## src/rtl/sm4_keyctl_pkg.sv

```systemverilog
`default_nettype none
// =============================================================================
// sm4_keyctl_pkg : shared types and constants for the SM4 key RAM controller
// Revision: 1.0
// =============================================================================
package sm4_keyctl_pkg;

  localparam int KEY_W  = 128;
  localparam int ADDR_W = 7;

  localparam logic [ADDR_W-1:0] RSV_A0 = 7'd32;
  localparam logic [ADDR_W-1:0] RSV_A1 = 7'd95;
  localparam logic [ADDR_W-1:0] RSV_A2 = 7'd127;

  typedef enum logic [2:0] {
    IDLE  = 3'd0,
    ISSUE = 3'd1,
    WAIT  = 3'd2,
    DENY  = 3'd3,
    RESP  = 3'd4
  } keyctl_state_e;

  function automatic logic is_reserved(input logic [ADDR_W-1:0] addr);
    return (addr == RSV_A0) || (addr == RSV_A1) || (addr == RSV_A2);
  endfunction

endpackage
`default_nettype wire

```

## src/rtl/keyctl_rr_arb.sv

```systemverilog
`default_nettype none
// =============================================================================
// keyctl_rr_arb : N-wide round-robin picker, pointer advances past the winner
// Revision: 1.0
// =============================================================================
module keyctl_rr_arb #(
  parameter int N = 2
) (
  input  logic         clk,
  input  logic         rst_n,
  input  logic [N-1:0] req,
  input  logic         en,
  output logic [N-1:0] gnt
);

  localparam int PW = (N > 1) ? $clog2(N) : 1;

  logic [PW-1:0] r_ptr;
  logic [PW-1:0] w_win;
  logic [PW-1:0] w_idx;
  logic          w_found;
  int            idx;

  // Scan from the pointer upward, wrapping, and take the first requester.
  always_comb begin
    gnt     = '0;
    w_win   = '0;
    w_idx   = '0;
    w_found = 1'b0;
    idx     = 0;
    for (int i = 0; i < N; i++) begin
      idx = int'(r_ptr) + i;
      if (idx >= N) idx = idx - N;
      w_idx = PW'(idx);
      if (!w_found && req[w_idx]) begin
        w_found    = 1'b1;
        w_win      = w_idx;
        gnt[w_idx] = 1'b1;
      end
    end
  end

  always_ff @(posedge clk or negedge rst_n) begin
    if (!rst_n) begin
      r_ptr <= '0;
    end else if (en && w_found) begin
      r_ptr <= (w_win == PW'(N - 1)) ? '0 : w_win + 1'b1;
    end
  end

endmodule
`default_nettype wire

```

## src/rtl/sm4_key_ram_ctrl.sv

```systemverilog
`default_nettype none
// =============================================================================
// sm4_key_ram_ctrl : one-access-at-a-time arbiter/sequencer for the SM4 key RAM
// Revision: 1.0
// =============================================================================
module sm4_key_ram_ctrl
  import sm4_keyctl_pkg::*;
#(
  parameter int NUM_RD       = 2,
  parameter int WR_PRIORITY  = 1,
  parameter int RESERVED_CHK = 1,
  parameter int CNT_W        = 16
) (
  input  logic                     i_clk,
  input  logic                     i_rst_n,
  input  logic [NUM_RD-1:0]        i_rd_req,
  input  logic [NUM_RD*ADDR_W-1:0] i_rd_addr,
  output logic [NUM_RD-1:0]        o_rd_gnt,
  output logic [NUM_RD-1:0]        o_rd_done,
  output logic                     o_rd_err,
  output logic [KEY_W-1:0]         o_rd_key,
  input  logic                     i_wr_req,
  input  logic [ADDR_W-1:0]        i_wr_addr,
  input  logic [KEY_W-1:0]         i_wr_data,
  output logic                     o_wr_gnt,
  output logic                     o_wr_done,
  output logic                     o_wr_err,
  output logic                     o_ram_ren,
  output logic                     o_ram_wen,
  output logic [ADDR_W-1:0]        o_ram_addr,
  output logic [KEY_W-1:0]         o_ram_wdata,
  input  logic [KEY_W-1:0]         i_ram_key,
  input  logic                     i_ram_valid,
  input  logic                     i_ram_write_ack,
  output logic                     o_busy,
  output logic [CNT_W-1:0]         o_deny_cnt
);

  localparam int ARB_N = (WR_PRIORITY != 0) ? NUM_RD : NUM_RD + 1;

  keyctl_state_e r_state, w_state_nxt;

  logic              r_is_wr,    w_is_wr;
  logic [NUM_RD-1:0] r_rd_sel,   w_rd_sel;
  logic [NUM_RD-1:0] r_rd_gnt,   w_rd_gnt;
  logic [NUM_RD-1:0] r_rd_done,  w_rd_done;
  logic              r_rd_err,   w_rd_err;
  logic [KEY_W-1:0]  r_rd_key,   w_rd_key;
  logic              r_wr_gnt,   w_wr_gnt;
  logic              r_wr_done,  w_wr_done;
  logic              r_wr_err,   w_wr_err;
  logic              r_ram_ren,  w_ram_ren;
  logic              r_ram_wen,  w_ram_wen;
  logic [ADDR_W-1:0] r_ram_addr, w_ram_addr;
  logic [KEY_W-1:0]  r_ram_wdata, w_ram_wdata;
  logic              r_busy,     w_busy;
  logic [CNT_W-1:0]  r_deny_cnt, w_deny_cnt;

  logic [ARB_N-1:0]  w_arb_req;
  logic [ARB_N-1:0]  w_arb_gnt;
  logic              w_arb_en;
  logic              w_sel_wr;
  logic [NUM_RD-1:0] w_sel_rd;
  logic [ADDR_W-1:0] w_sel_addr;
  logic              w_any;
  logic              w_rsv;
  logic              w_finish;
  logic              w_fail;

  // With write priority the arbiter only sees reads; otherwise the write is its top slot.
  generate
    if (WR_PRIORITY != 0) begin : g_wr_prio
      assign w_arb_req = i_rd_req;
      assign w_arb_en  = (r_state == IDLE) && !i_wr_req;
      assign w_sel_wr  = i_wr_req;
      assign w_sel_rd  = i_wr_req ? '0 : w_arb_gnt;
    end else begin : g_wr_rr
      assign w_arb_req = {i_wr_req, i_rd_req};
      assign w_arb_en  = (r_state == IDLE);
      assign w_sel_wr  = w_arb_gnt[NUM_RD];
      assign w_sel_rd  = w_arb_gnt[NUM_RD-1:0];
    end
  endgenerate

  keyctl_rr_arb #(
    .N (ARB_N)
  ) u_arb (
    .clk   (i_clk),
    .rst_n (i_rst_n),
    .req   (w_arb_req),
    .en    (w_arb_en),
    .gnt   (w_arb_gnt)
  );

  always_comb begin
    w_sel_addr = i_wr_addr;
    if (!w_sel_wr) begin
      for (int k = 0; k < NUM_RD; k++) begin
        if (w_sel_rd[k]) w_sel_addr = i_rd_addr[k*ADDR_W +: ADDR_W];
      end
    end
  end

  assign w_any = w_sel_wr | (|w_sel_rd);
  assign w_rsv = (RESERVED_CHK != 0) && is_reserved(w_sel_addr);

  always_comb begin
    w_state_nxt = r_state;
    w_is_wr     = r_is_wr;
    w_rd_sel    = r_rd_sel;
    w_ram_addr  = r_ram_addr;
    w_ram_wdata = r_ram_wdata;
    w_rd_key    = r_rd_key;
    w_rd_gnt    = '0;
    w_wr_gnt    = 1'b0;
    w_ram_ren   = 1'b0;
    w_ram_wen   = 1'b0;
    w_rd_done   = '0;
    w_wr_done   = 1'b0;
    w_rd_err    = 1'b0;
    w_wr_err    = 1'b0;
    w_finish    = 1'b0;
    w_fail      = 1'b0;

    case (r_state)
      IDLE: begin
        if (w_any) begin
          w_is_wr    = w_sel_wr;
          w_rd_sel   = w_sel_rd;
          w_ram_addr = w_sel_addr;
          if (w_sel_wr) w_ram_wdata = i_wr_data;
          w_rd_gnt   = w_sel_rd;
          w_wr_gnt   = w_sel_wr;
          if (w_rsv) begin
            w_state_nxt = DENY;
          end else begin
            w_state_nxt = ISSUE;
            w_ram_ren   = !w_sel_wr;
            w_ram_wen   = w_sel_wr;
          end
        end
      end
      ISSUE: w_state_nxt = WAIT;
      WAIT: begin
        w_state_nxt = RESP;
        w_finish    = 1'b1;
        w_fail      = r_is_wr ? !i_ram_write_ack : !i_ram_valid;
      end
      DENY: begin
        w_state_nxt = RESP;
        w_finish    = 1'b1;
        w_fail      = 1'b1;
      end
      RESP:    w_state_nxt = IDLE;
      default: w_state_nxt = IDLE;
    endcase

    // Completion is registered on entry to RESP so done/err/key appear together.
    if (w_finish) begin
      if (r_is_wr) begin
        w_wr_done = 1'b1;
        w_wr_err  = w_fail;
      end else begin
        w_rd_done = r_rd_sel;
        w_rd_err  = w_fail;
        w_rd_key  = w_fail ? '0 : i_ram_key;
      end
    end

    w_deny_cnt = r_deny_cnt;
    if (w_finish && w_fail && (r_deny_cnt != '1)) w_deny_cnt = r_deny_cnt + 1'b1;
    w_busy = (w_state_nxt != IDLE);
  end

  always_ff @(posedge i_clk or negedge i_rst_n) begin
    if (!i_rst_n) begin
      r_state     <= IDLE;
      r_is_wr     <= 1'b0;
      r_rd_sel    <= '0;
      r_rd_gnt    <= '0;
      r_rd_done   <= '0;
      r_rd_err    <= 1'b0;
      r_rd_key    <= '0;
      r_wr_gnt    <= 1'b0;
      r_wr_done   <= 1'b0;
      r_wr_err    <= 1'b0;
      r_ram_ren   <= 1'b0;
      r_ram_wen   <= 1'b0;
      r_ram_addr  <= '0;
      r_ram_wdata <= '0;
      r_busy      <= 1'b0;
      r_deny_cnt  <= '0;
    end else begin
      r_state     <= w_state_nxt;
      r_is_wr     <= w_is_wr;
      r_rd_sel    <= w_rd_sel;
      r_rd_gnt    <= w_rd_gnt;
      r_rd_done   <= w_rd_done;
      r_rd_err    <= w_rd_err;
      r_rd_key    <= w_rd_key;
      r_wr_gnt    <= w_wr_gnt;
      r_wr_done   <= w_wr_done;
      r_wr_err    <= w_wr_err;
      r_ram_ren   <= w_ram_ren;
      r_ram_wen   <= w_ram_wen;
      r_ram_addr  <= w_ram_addr;
      r_ram_wdata <= w_ram_wdata;
      r_busy      <= w_busy;
      r_deny_cnt  <= w_deny_cnt;
    end
  end

  assign o_rd_gnt    = r_rd_gnt;
  assign o_rd_done   = r_rd_done;
  assign o_rd_err    = r_rd_err;
  assign o_rd_key    = r_rd_key;
  assign o_wr_gnt    = r_wr_gnt;
  assign o_wr_done   = r_wr_done;
  assign o_wr_err    = r_wr_err;
  assign o_ram_ren   = r_ram_ren;
  assign o_ram_wen   = r_ram_wen;
  assign o_ram_addr  = r_ram_addr;
  assign o_ram_wdata = r_ram_wdata;
  assign o_busy      = r_busy;
  assign o_deny_cnt  = r_deny_cnt;

endmodule
`default_nettype wire

```

## config.mk

```make
export PLATFORM = ihp-sg13g2
export DESIGN_NAME = sm4_key_ram_ctrl
export DESIGN_NICKNAME = d
export VERILOG_FILES = /design/src/rtl/sm4_keyctl_pkg.sv /design/src/rtl/keyctl_rr_arb.sv /design/src/rtl/sm4_key_ram_ctrl.sv
export SDC_FILE = /design/constraint.sdc
export NUM_CORES = 1
export LEC_CHECK = 0
export ABC_AREA = 1
export BUFFER_PORTS_ARGS = -buffer_cell sg13g2_buf_2
export CORE_MARGIN = 24
export CORE_UTILIZATION = 48
export CTS_BUF_LIST = sg13g2_buf_16
export DETAILED_ROUTE_END_ITERATION = 12
export PLACE_DENSITY = 0.83
export SYNTH_ARGS = -nofsm -noshare
export SYNTH_HDL_FRONTEND = slang
export SYNTH_HIERARCHICAL = 1
export SYNTH_SLANG_ARGS = --single-unit
```

## constraint.sdc

```tcl
create_clock -name i_clk -period 2.1 [get_ports i_clk]
set_clock_uncertainty 0.15 [all_clocks]
set_input_delay 0.21 -clock i_clk [delete_from_list [all_inputs] [get_ports i_clk]]
set_output_delay 0.21 -clock i_clk [all_outputs]
set_load 0.02 [all_outputs]
```

## Word-level counts from Yosys, hierarchy flattened

Index checks and enable logic that the tools add are counted.

| storage, ports and cells | value |
|---|---|
| register bits | 297 |
| output and inout bits | 290 |
| word-level logic and storage cells | 104 |

| cells by class | value |
|---|---|
| multiplexer cells | 46 |
| equal/unequal tests | 7 |
| bitwise operators | 3 |
| add/subtract/negate cells | 5 |
| magnitude comparators | 6 |
| reductions and logical operators | 20 |

Operators by type and width:

| cell | number |
|---|---|
| 128-bit two-way mux | 1 |
| 1-bit two-way mux | 29 |
| 7-bit two-way mux | 3 |
| 16-bit by 1-bit adder with 16-bit output (second input constant) | 1 |
| 2-bit two-way mux | 8 |
| 16-bit != test (second input constant) | 1 |
| 7-bit equality test (second input constant) | 2 |
| 3-bit case mux with 3 select lines | 1 |
| 7-bit by 6-bit equality test with 1-bit output (second input constant) | 1 |
| 1-bit logical AND | 7 |
| 3-bit by 2-bit equality test with 1-bit output (second input constant) | 2 |
| 1-bit logical NOT | 4 |
| 1-bit by 2-bit < comparator with 1-bit output (second input constant) | 2 |
| 2-bit AND reduction | 2 |
| 2-bit OR reduction | 2 |
| 3-bit by 1-bit equality test with 1-bit output (second input constant) | 1 |
| 3-bit logical NOT | 1 |
| 3-bit two-way mux | 1 |
| 3-bit AND reduction | 1 |
| 3-bit nonzero test | 1 |
| 1-bit by 1-bit adder with 2-bit output (second input constant) | 1 |
| 1-bit demux with 1-bit select | 2 |
| 1-bit >= comparator (second input constant) | 2 |
| 1-bit by 2-bit >= comparator with 1-bit output (second input constant) | 1 |
| other kinds (8) | 10 |

## Longest topological paths before layout

Gate-level depths: netlist of run 1.

| logic depth | value |
|---|---|
| word-level depth | 20 |
| mapped depth | 16 |
| depth with buffers taken out | 15 |

## Hierarchy

The synthesis of run 1 kept the hierarchy.

By module, submodules not included:

| module | cells each | times used | area each (um2) | seq. area each (um2) |
|---|---|---|---|---|
| sm4_key_ram_ctrl | 1037 | 1 | 21585.8 | 14500.7 |
| keyctl_rr_arb | 10 | 1 | 123.4 | 49.0 |

## Worst setup path before layout of run 1

OpenSTA, ideal clock, no wires.

| path | value |
|---|---|
| path type | flip-flop to flip-flop |
| start point | reg r_deny_cnt[0], in the netlist o_deny_cnt[0] |
| end point | reg r_deny_cnt[4], in the netlist o_deny_cnt[4] |
| setup time | 0.119 ns |
| required time | 1.831 ns |
| setup slack | 0.264 ns |
| arrival time | 1.567 ns |
| cell stages (with the launch flop) | 14 |
| period minus slack after synthesis | 1.836 ns |
| cell sequence | dfrbpq_1 nand2_2 nor3_2 nand4_1 nor3_2 nand3_1 buf_4 nor3_2 nand3_1 buf_4 nand2_2 buf_8 nand2_2 nand2_2 |

| on the way | value |
|---|---|
| longest elaborated chain between the ends | 2 |
| elaborated cells on any way between the ends | 3 |

RTL lines:

| element | RTL line | RTL |
|---|---|---|
| start: declaration | sm4_key_ram_ctrl.sv:57 | `logic [CNT_W-1:0] r_deny_cnt, w_deny_cnt;` |
| start signal: assignment | sm4_key_ram_ctrl.sv:209 | `r_deny_cnt <= w_deny_cnt;` |
| parallel branches: the longest is 2 deep, another holds 16-bit by 1-bit adder with 16-bit output | - |  |

Several ways; the timed one is not identified.
A chain may end at the register's enable or synchronous reset.

## Worst setup path in the final report of run 1

| path | value |
|---|---|
| start point | reg r_deny_cnt[0], in the netlist o_deny_cnt[0] |
| end point | reg r_deny_cnt[6], in the netlist o_deny_cnt[6] |

Same word-level chain as after synthesis.

==> impl_metrics.toml, run 1 <==
[floorplan]
start_util = 0.491
io_pins = 574
dieArea_sq_um = 67900
taps = 0
fp.dieW_um = 261
core-area_sq_um = 44200
rows = 55
die_h_um = 261

[synth]
ys_top_cells_by_area = "dfrbpq_1 67%, mux2_1 11%, o21ai_1 5.9%"
synthesis.nets = 1331
synth-main-ff-cell = "dfrbpq_1"
avgSynthCellArea_sq_um = 20.7
yosys.area.top_type = "dfrbpq_1"
netlist_area_sq_um = 21700
ys_seq_area_frac = 0.670
ys_seq_elements = 297
synth_top_area_share = 0.670
synth_cells = 1047
synth_warnings = 4
synth.distinct_cells = 24

[clock_tree]
clk_pin_slew_ns = 0.03
tritoncts = "done"
clock_path_buffers = 3
cts-root-buf = "buf_16"
h-tree-depth = 3
numCtsBuffers = 47
clk_latency_ns = 0.26
cts.sinks = 297

[power]
powerDensity_nw_per_um2 = 708
irDropWorstVdd_mv = 7.81
p_leak_nw = 1040

[drt]
drtAntennaViolNets = 0
vias_per_cell = 6.21
wl_per_cell_um = 39.4
dr_wl_metal3_um = 32400
metal4RoutedLength_um = 5510
routed_wl_um = 79700
firstDrtPassIters = 5
wirelength_metal2_um = 41700
drc = 0
initialDrtViolationCount = 1177
num_vias = 12600

[timing]
relSlewSlack = 0.886
drv_fanout = 0
fin_crit_ns = 2.01
max_freq_mhz = 498
worstMarginPinSlew_ns = 0.285
final_max_slew_viol_count = 0
rsz0062_at_grt = "yes"
setup_violations = 0
timing.final.crit_share = 0.955
final_hold_viol_count = 0

[worst_hold_path]
min_path_cells = 4
min_to = "u_arb/r_ptr"
worstHoldStart = "i_rd_req[1]"
min_path_type = "primary input to flip-flop"

[global_routing]
grt_usage = 0.148
grt_util_metal2 = 0.387
grt_pass1_vias = 12200
gr-total-overflow = 0
grt_util_metal4 = 0.0148
grt_max_degree = 9
grt_pass1_wl_um = 111000
grt-busiest-layer = "Metal2"
grt_use_metal3 = 0.210
antenna_found_initial = 0

[placed_design]
place_inst = 1705
gp_congestion = 0.638
hpwl_um = 50500
io_buffer_count = 573
dpl_cell_area_sq_um = 27600

[worst_setup_path]
critPathTopFamily = "simple AND/OR/NAND/NOR gates"
crit_path_start_kind = "flip-flop"
path_class = "flip-flop to flip-flop"
cpPeakStageDelay_ns = 0.23
r2r_start = "o_deny_cnt[0]"
crit_path_max_fanout = 7
crit_arrival_ns = 2.00
r2r_slack_ns = 0.09
reg2reg_depth = 11
cp_common_cell = "nand2_2"
critPathRequiredTime_ns = 2.09
crit_buf_inv = 1
slowest_stage = "dfrbpq_1"
reg2reg_to = "o_deny_cnt[6]"
cp-end-kind = "flip-flop"
worstPathCellList = "nand2_2 > nor3_2 > nand4_1 > nor3_2 > nand3_1 > nor3_2 > nand3_1 > nand2_2 > buf_4 > nand2_2 > nand2_2"

[layout]
diodes = 0
drive_above_1_share = 0.330
finalNetCount = 2304
areaGrowthSynthToFinish_pct = 57.3
fin_area_sq_um = 34100
fill_cells = 1406
fin_cells = 2022
finish.utilization = 0.772

[status]
status = "complete, no violations"

[job]
maxCapViolations = 0
stage by stage:
step	worst slack [ns]	setup TNS, ns	hold slack [ns]	total power, W
2_1_floorplan	0.264	0	0.0975	0.0149
3_3_place_gp	0.189	0	0.110	0.0178
3_5_place_dp	0.0402	0	0.116	0.0180
4_1_cts	0.0331	0	0.00104	0.0235
5_1_grt	-0.0337	-0.0891	0.0216	0.0248
6_report	0.0939	0	0.0465	0.0242
layer usage:
| metal | up-vias | part of all wire |
|---|---|---|
| Metal1 | 5564 | - |
| Metal3 | 701 | 0.41 |
| Metal4 | 20 | 0.069 |
| Metal5 | - | 0.0011 |
| Metal2 | 6272 | 0.52 |
worst max-delay path by stage:
stage,startpoint,end,depth (start not counted)
after CTS,o_deny_cnt[0],o_deny_cnt[9],11
after global routing,o_deny_cnt[0],o_deny_cnt[9],11
after detailed placement,o_deny_cnt[0],o_deny_cnt[6],11
after floorplan,o_deny_cnt[0],o_deny_cnt[4],13
after global placement,o_deny_cnt[0],o_deny_cnt[10],11
final,o_deny_cnt[0],o_deny_cnt[6],11
repair_timing:
item	4_1_cts	5_1_grt
gates resized for setup	0	5
hold buffers	259	0
setup buffers	0	7
hold endpoints to repair	260	0
setup endpoints to repair	0	10
worst register-to-register path, stage delays in order, from the launching register on:
cell	delay, ns
dfrbpq_1	0.23
nand2_2	0.10
nor3_2	0.19
nand4_1	0.20
nor3_2	0.16
nand3_1	0.14
nor3_2	0.18
nand3_1	0.15
nand2_2	0.13
buf_4	0.17
nand2_2	0.06
nand2_2	0.03
layout make-up:
class | instances | area, sq um | area share
flip-flops and latches | 297 | 14500 | 0.426
repair buffers | 976 | 10600 | 0.310
multi-input cells | 539 | 5870 | 0.172
clock buffers | 50 | 2270 | 0.0664
inverters | 159 | 871 | 0.0255
clock inverters | 1 | 5.44 | 0.000159
kinds of logic after synthesis:
group | after synthesis | synth area share
simple gates | 239 | 0.0887
mux | 129 | 0.108
flops | 297 | 0.670
buf+inv | 211 | 0.0596
compound gates | 164 | 0.0690
xor+xnor | 7 | 0.00468
placed cells by master (no fill, tap or decap), types with 20 or more instances in the layout:
| cell type | netlist | final |
|---|---|---|
| nor2_1 | 22 | 22 |
| o21ai_1 | 142 | 142 |
| buf_1 | 47 | 127 |
| nand2_1 | 151 | 150 |
| dfrbpq_1 | 297 | 297 |
| buf_2 | 0 | 584 |
| dlygate4sd3_1 | 0 | 259 |
| inv_1 | 158 | 159 |
| buf_16 | 0 | 50 |
| nand2_2 | 23 | 24 |
| mux2_1 | 129 | 129 |
| nand3_1 | 20 | 20 |
report_power, final:
part | switching (W) | internal [W]
Combinational | 0.00403 | 0.00294
Clock | 0.00180 | 0.00347
Sequential | 0.000999 | 0.0109
state kept, by name, indices dropped and copies added (netlist names), 2 cells and up:
signal / flops
o_ram_addr: 7
r_state: 3
o_rd_key: 128
o_deny_cnt: 16
r_rd_sel: 2
o_rd_done: 2
o_ram_wdata: 128
o_rd_gnt: 2
Yosys cell counts, types with 4 or more instances:
library cell,number
a21oi_1,18
buf_1,47
buf_4,4
dfrbpq_1,297
inv_1,158
mux2_1,129
nand2_1,151
nand2_2,23
nand3_1,20
nor2_1,22
nor2b_1,9
nor3_1,4
o21ai_1,142
xnor2_1,4
Power figures use the tool's default switching activity.
==> inputs of run 2 (changes only) <==
Settings changed: SYNTH_HIERARCHICAL 1 to not set.
==> impl_metrics.toml, run 2 <==
[floorplan]
taps = 0
core-area_sq_um = 44100
die_h_um = 261
fp.dieW_um = 261
io_pins = 574
dieArea_sq_um = 67900
start_util = 0.492
rows = 55

[global_routing]
grt_use_metal3 = 0.202
grt_pass1_vias = 12300
grt_max_degree = 9
grt_util_metal4 = 0.0146
grt_util_metal2 = 0.396
gr-total-overflow = 0
grt_usage = 0.148
grt_pass1_wl_um = 111000
grt-busiest-layer = "Metal2"
antenna_found_initial = 0

[timing]
timing.final.ws_setup_ns = 0.0867
max_freq_mhz = 497
final_max_slew_viol_count = 0
setup_violations = 0
drv_fanout = 0
fin_crit_ns = 2.01
worstMarginPinSlew_ns = 0.322
setup_tns_ns = 0
relSlewSlack = 0.871
final_hold_viol_count = 0
timing.final.crit_share = 0.959

[layout]
layout_commonest_cell = "buf_2"
areaGrowthSynthToFinish_pct = 57.1
final_cell_mix = "586 x buf_2, 297 x dfrbpq_1, 254 x dlygate4sd3_1, 164 x nand2_1, 153 x inv_1"
finalNetCount = 2309
drive_above_1_share = 0.328
fill_cells = 1422
finish.utilization = 0.773
diodes = 0

[synth]
yosys.area.top_type = "dfrbpq_1"
ys_seq_elements = 297
synth-main-ff-cell = "dfrbpq_1"
yosysMostFrequentCell = "dfrbpq_1"
netlist_area_sq_um = 21700
synth_top_area_share = 0.671
netlist_top_cells_count = "297 x dfrbpq_1, 164 x nand2_1, 152 x inv_1"
synthesis.nets = 1331
synth_cells = 1047
synth.distinct_cells = 22
ys_top_cells_by_area = "dfrbpq_1 67%, mux2_1 11%, o21ai_1 5.8%"
synth_warnings = 1
ys_seq_area_frac = 0.671
avgSynthCellArea_sq_um = 20.7

[worst_setup_path]
worstPathCellList = "nand2_2 > nor3_2 > nand4_1 > buf_2 > nor3_2 > nand3_1 > nor3_2 > nand3_1 > buf_1 > buf_1 > nand3_1 > nand2_2"
cpPeakStageDelay_ns = 0.23
path_class = "flip-flop to flip-flop"
crit_path_start_kind = "flip-flop"
r2r_start = "o_deny_cnt[0]"
crit_buf_inv = 3
cp-end-kind = "flip-flop"
reg2reg_to = "o_deny_cnt[12]"
critPathTopFamily = "simple AND/OR/NAND/NOR gates"
r2r_slack_ns = 0.09
critPathRequiredTime_ns = 2.09
reg2reg_depth = 12
crit_path_max_fanout = 5
crit_arrival_ns = 2.00
slowest_stage = "dfrbpq_1"

[clock_tree]
cts-root-buf = "buf_16"
tritoncts = "done"
clk_latency_ns = 0.26
clk_pin_slew_ns = 0.03
numCtsBuffers = 47
cts.sinks = 297
clock_path_buffers = 3
h-tree-depth = 3

[drt]
drtAntennaViolNets = 0
initialDrtViolationCount = 1153
wl_per_cell_um = 38.9
num_vias = 12400
routed_wl_um = 78800
vias_per_cell = 6.12
drc = 0
firstDrtPassIters = 5

[worst_hold_path]
min_path_cells = 3
min_to = "o_rd_key[47]"
worstHoldStart = "i_ram_key[47]"
min_path_type = "primary input to flip-flop"

[placed_design]
gp_congestion = 0.637
hpwl_um = 51000
io_buffer_count = 573
pre_cts_slack_ns = 0.0567

[status]
status = "complete, no violations"

[job]
maxCapViolations = 0

[power]
powerDensity_nw_per_um2 = 705
total_power_w = 0.0240
p_leak_nw = 1030
irDropWorstVdd_mv = 11.6
[run 2: logic make-up (layout without fill, tap and decap cells)]
logic type,Yosys count,in the layout,synth area share
DFF,297,297,0.671
and+or+nand+nor,255,255,0.0941
buffers and inverters,205,1185,0.0580
AOI/OAI and AO/OA,154,154,0.0648
muxes,129,129,0.108
xor gates and xnor gates,7,7,0.00468
[run 2: worst reg2reg max path, stage delays in order, from the launching register on]
cell	delay, ns
dfrbpq_1	0.23
nand2_2	0.10
nor3_2	0.18
nand4_1	0.15
buf_2	0.11
nor3_2	0.15
nand3_1	0.16
nor3_2	0.10
nand3_1	0.17
buf_1	0.13
buf_1	0.12
nand3_1	0.08
nand2_2	0.06
[run 2: how the worst max path moves through the flow]
stage | to | depth (start not counted) | from | slack [ns]
5_1_grt | o_deny_cnt[5] | 12 | o_deny_cnt[0] | -0.06
6_report | o_deny_cnt[12] | 12 | o_deny_cnt[0] | 0.09
3_3_place_gp | o_deny_cnt[9] | 11 | o_deny_cnt[0] | 0.20
4_1_cts | o_deny_cnt[8] | 11 | o_deny_cnt[0] | 0.04
3_5_place_dp | o_deny_cnt[8] | 11 | o_deny_cnt[0] | 0.06
2_1_floorplan | o_deny_cnt[4] | 13 | o_deny_cnt[0] | 0.27
[run 2: final cells by class]
cell class / count / area, sq um / share of cell area
Timing Repair Buffer: 982 / 10500 / 0.309
Sequential cell: 297 / 14500 / 0.427
Clock buffer: 50 / 2270 / 0.0665
Clock inverter: 1 / 5.44 / 0.000160
Inverter: 152 / 827 / 0.0243
Multi-Input combinational cell: 545 / 5890 / 0.173
[run 2: routing by layer]
metal	routed length, um	part of all wire	up-vias
Metal4	5960	0.076	34
Metal3	30700	0.39	746
Metal1	-	-	5584
Metal5	473	0.0060	-
Metal2	41700	0.53	6048
[run 2: through the flow]
step	area [sq um]	cells	hold WS, ns
4_1_cts	34000	2021	0.000723
2_1_floorplan	21700	1047	0.0975
3_5_place_dp	27600	1717	0.113
3_3_place_gp	27600	1717	0.110
6_report	34100	2027	0.0210
5_1_grt	34100	2027	0.00384
[run 2: report_power, final]
part / total (W) / internal [W] / switching [W]
clock: 0.00523 / 0.00347 / 0.00176
sequential: 0.0119 / 0.0109 / 0.000970
combinational: 0.00690 / 0.00293 / 0.00397
total: 0.0240 / 0.0173 / 0.00670
[run 2: timing repair]
action                                 4_1_cts  5_1_grt
setup buffers                                0        5
setup endpoints to repair                    0       15
endpoints found under the hold margin      253        1
gates resized for setup                      0        0
hold buffers                               253        1
==> inputs of run 3 (changes only) <==
Settings changed: CORE_UTILIZATION 48 to 35, PLACE_DENSITY 0.83 to 0.64.
==> impl_metrics.toml, run 3 (same netlist as run 2, synthesis figures left out) <==
[status]
status = "complete, no violations"

[timing]
relSlewSlack = 0.853
final_hold_viol_count = 0
whs_ns = 0.0673
setup_violations = 0
drv_fanout = 0
final_max_slew_viol_count = 0
max_freq_mhz = 520
worstMarginPinSlew_ns = 0.369
rsz0062_at_grt = "no"
timing.final.crit_share = 0.916
setup_tns_ns = 0
fin_crit_ns = 1.92

[drt]
initialDrtViolationCount = 757
num_vias = 11300
vias_per_cell = 5.56
routed.top_layer = "Metal4"
routed_wl_um = 69100
drtAntennaViolNets = 0
firstDrtPassIters = 5
metal4RoutedLength_um = 1670
dr_wl_metal3_um = 29800
wl_per_cell_um = 34.0
drc = 0
wirelength_metal2_um = 37600

[placed_design]
place_inst = 1719
gp_congestion = 0.635
io_buffer_count = 573
dpl_cell_area_sq_um = 27600
hpwl_um = 51300

[global_routing]
grt_max_degree = 9
gr-total-overflow = 0
grt_pass1_wl_um = 97700
grt_pass1_vias = 11700
antenna_found_initial = 0
grt_usage = 0.0984

[layout]
diodes = 0
final_cell_mix = "583 x buf_2, 297 x dfrbpq_1, 256 x dlygate4sd3_1, 164 x nand2_1, 153 x inv_1"
finalNetCount = 2314
areaGrowthSynthToFinish_pct = 57.4
fill_cells = 3047
fin_cells = 2032
fin_area_sq_um = 34100
drive_above_1_share = 0.326
finish.utilization = 0.559
layout_commonest_cell = "buf_2"

[clock_tree]
cts.sinks = 297
tritoncts = "done"
cts-root-buf = "buf_16"
cts.repair.resized = 0
clock_path_buffers = 3
h-tree-depth = 3
numCtsBuffers = 47
clk_pin_slew_ns = 0.02
clk_latency_ns = 0.26

[floorplan]
fp.dieW_um = 297
core-area_sq_um = 61100
start_util = 0.355
die_h_um = 297
rows = 65
taps = 0
dieArea_sq_um = 88200
io_pins = 574

[worst_setup_path]
path_class = "flip-flop to flip-flop"
reg2reg_to = "o_deny_cnt[7]"
endpoint = "o_deny_cnt[7]"
r2r_slack_ns = 0.18
crit_path_start_kind = "flip-flop"
crit_path_max_fanout = 7
r2r_start = "o_deny_cnt[0]"
crit_arrival_ns = 1.91
critPathRequiredTime_ns = 2.09
reg2reg_depth = 11
crit_start = "o_deny_cnt[0]"
cp-end-kind = "flip-flop"

[power]
irDropWorstVdd_mv = 8.89
p_leak_nw = 2030
powerDensity_nw_per_um2 = 692

[worst_hold_path]
min_path_type = "primary input to flip-flop"

[job]
maxCapViolations = 0
run 3: cell count changes in the layout (fill, tap and decap cells not counted):
| cell | previous run | this run |
|---|---|---|
| buf_1 | 138 | 143 |
| buf_2 | 586 | 583 |
| dlygate4sd3_1 | 254 | 256 |
| buf_8 | 2 | 3 |
run 3: critical path, stage by stage (launching register included):
cell and delay (ns):
dfrbpq_1 0.23, nand2_2 0.10, nor3_2 0.16, nand4_1 0.19, nor3_2 0.11, nand3_1 0.12, nor3_2 0.16, nand3_1 0.18
nand2_2 0.12, buf_1 0.17, nand2_2 0.07, nand2_2 0.03
run 3: how the worst min path moves through the flow:
stage	endpoint	slack [ns]	cells after the start	start
floorplan	r_state[2]	0.1	1	r_state[2]
global placement	o_rd_err	0.11	1	r_is_wr
detailed placement	o_rd_done[1]	0.12	1	r_rd_sel[1]
CTS	o_wr_err	0.02	3	i_ram_write_ack
global route	o_wr_err	0.04	3	i_ram_write_ack
finish	o_wr_err	0.07	3	i_ram_write_ack
run 3: where the power goes:
group          internal (W)  switching [W]  total [W]
clock network       0.00346        0.00171    0.00518
registers            0.0109       0.000842     0.0118
logic               0.00294        0.00374    0.00668
total                0.0173        0.00629     0.0236
run 3: cell type report:
class	count	area, sq um	share of cell area
Clock inverter	1	5.44	0.000159
Multi-Input combinational cell	545	5890	0.172
Inverter	152	827	0.0242
Timing Repair Buffer	987	10600	0.311
Clock buffer	50	2270	0.0664
Sequential cell	297	14500	0.426
run 3: through the flow:
| stage | worst slack (ns) | total power (W) |
|---|---|---|
| finish | 0.175 | 0.0236 |
| global route | 0.0129 | 0.0245 |
| floorplan | 0.269 | 0.0149 |
| global placement | 0.187 | 0.0179 |
| CTS | 0.0896 | 0.0235 |
| detailed placement | 0.115 | 0.0180 |
run 3: metal layers:
metal / vias to the layer above / GRT usage
Metal4: 0 / 0.00121
Metal3: 250 / 0.151
Metal5: - / 0
Metal2: 5481 / 0.251
Metal1: 5570 / -
run 3: timing repair:
action                     in CTS  in global routing
setup endpoints to repair       0                  8
setup buffers                   0                  6
hold endpoints to repair      256                  0
hold buffers                  256                  0
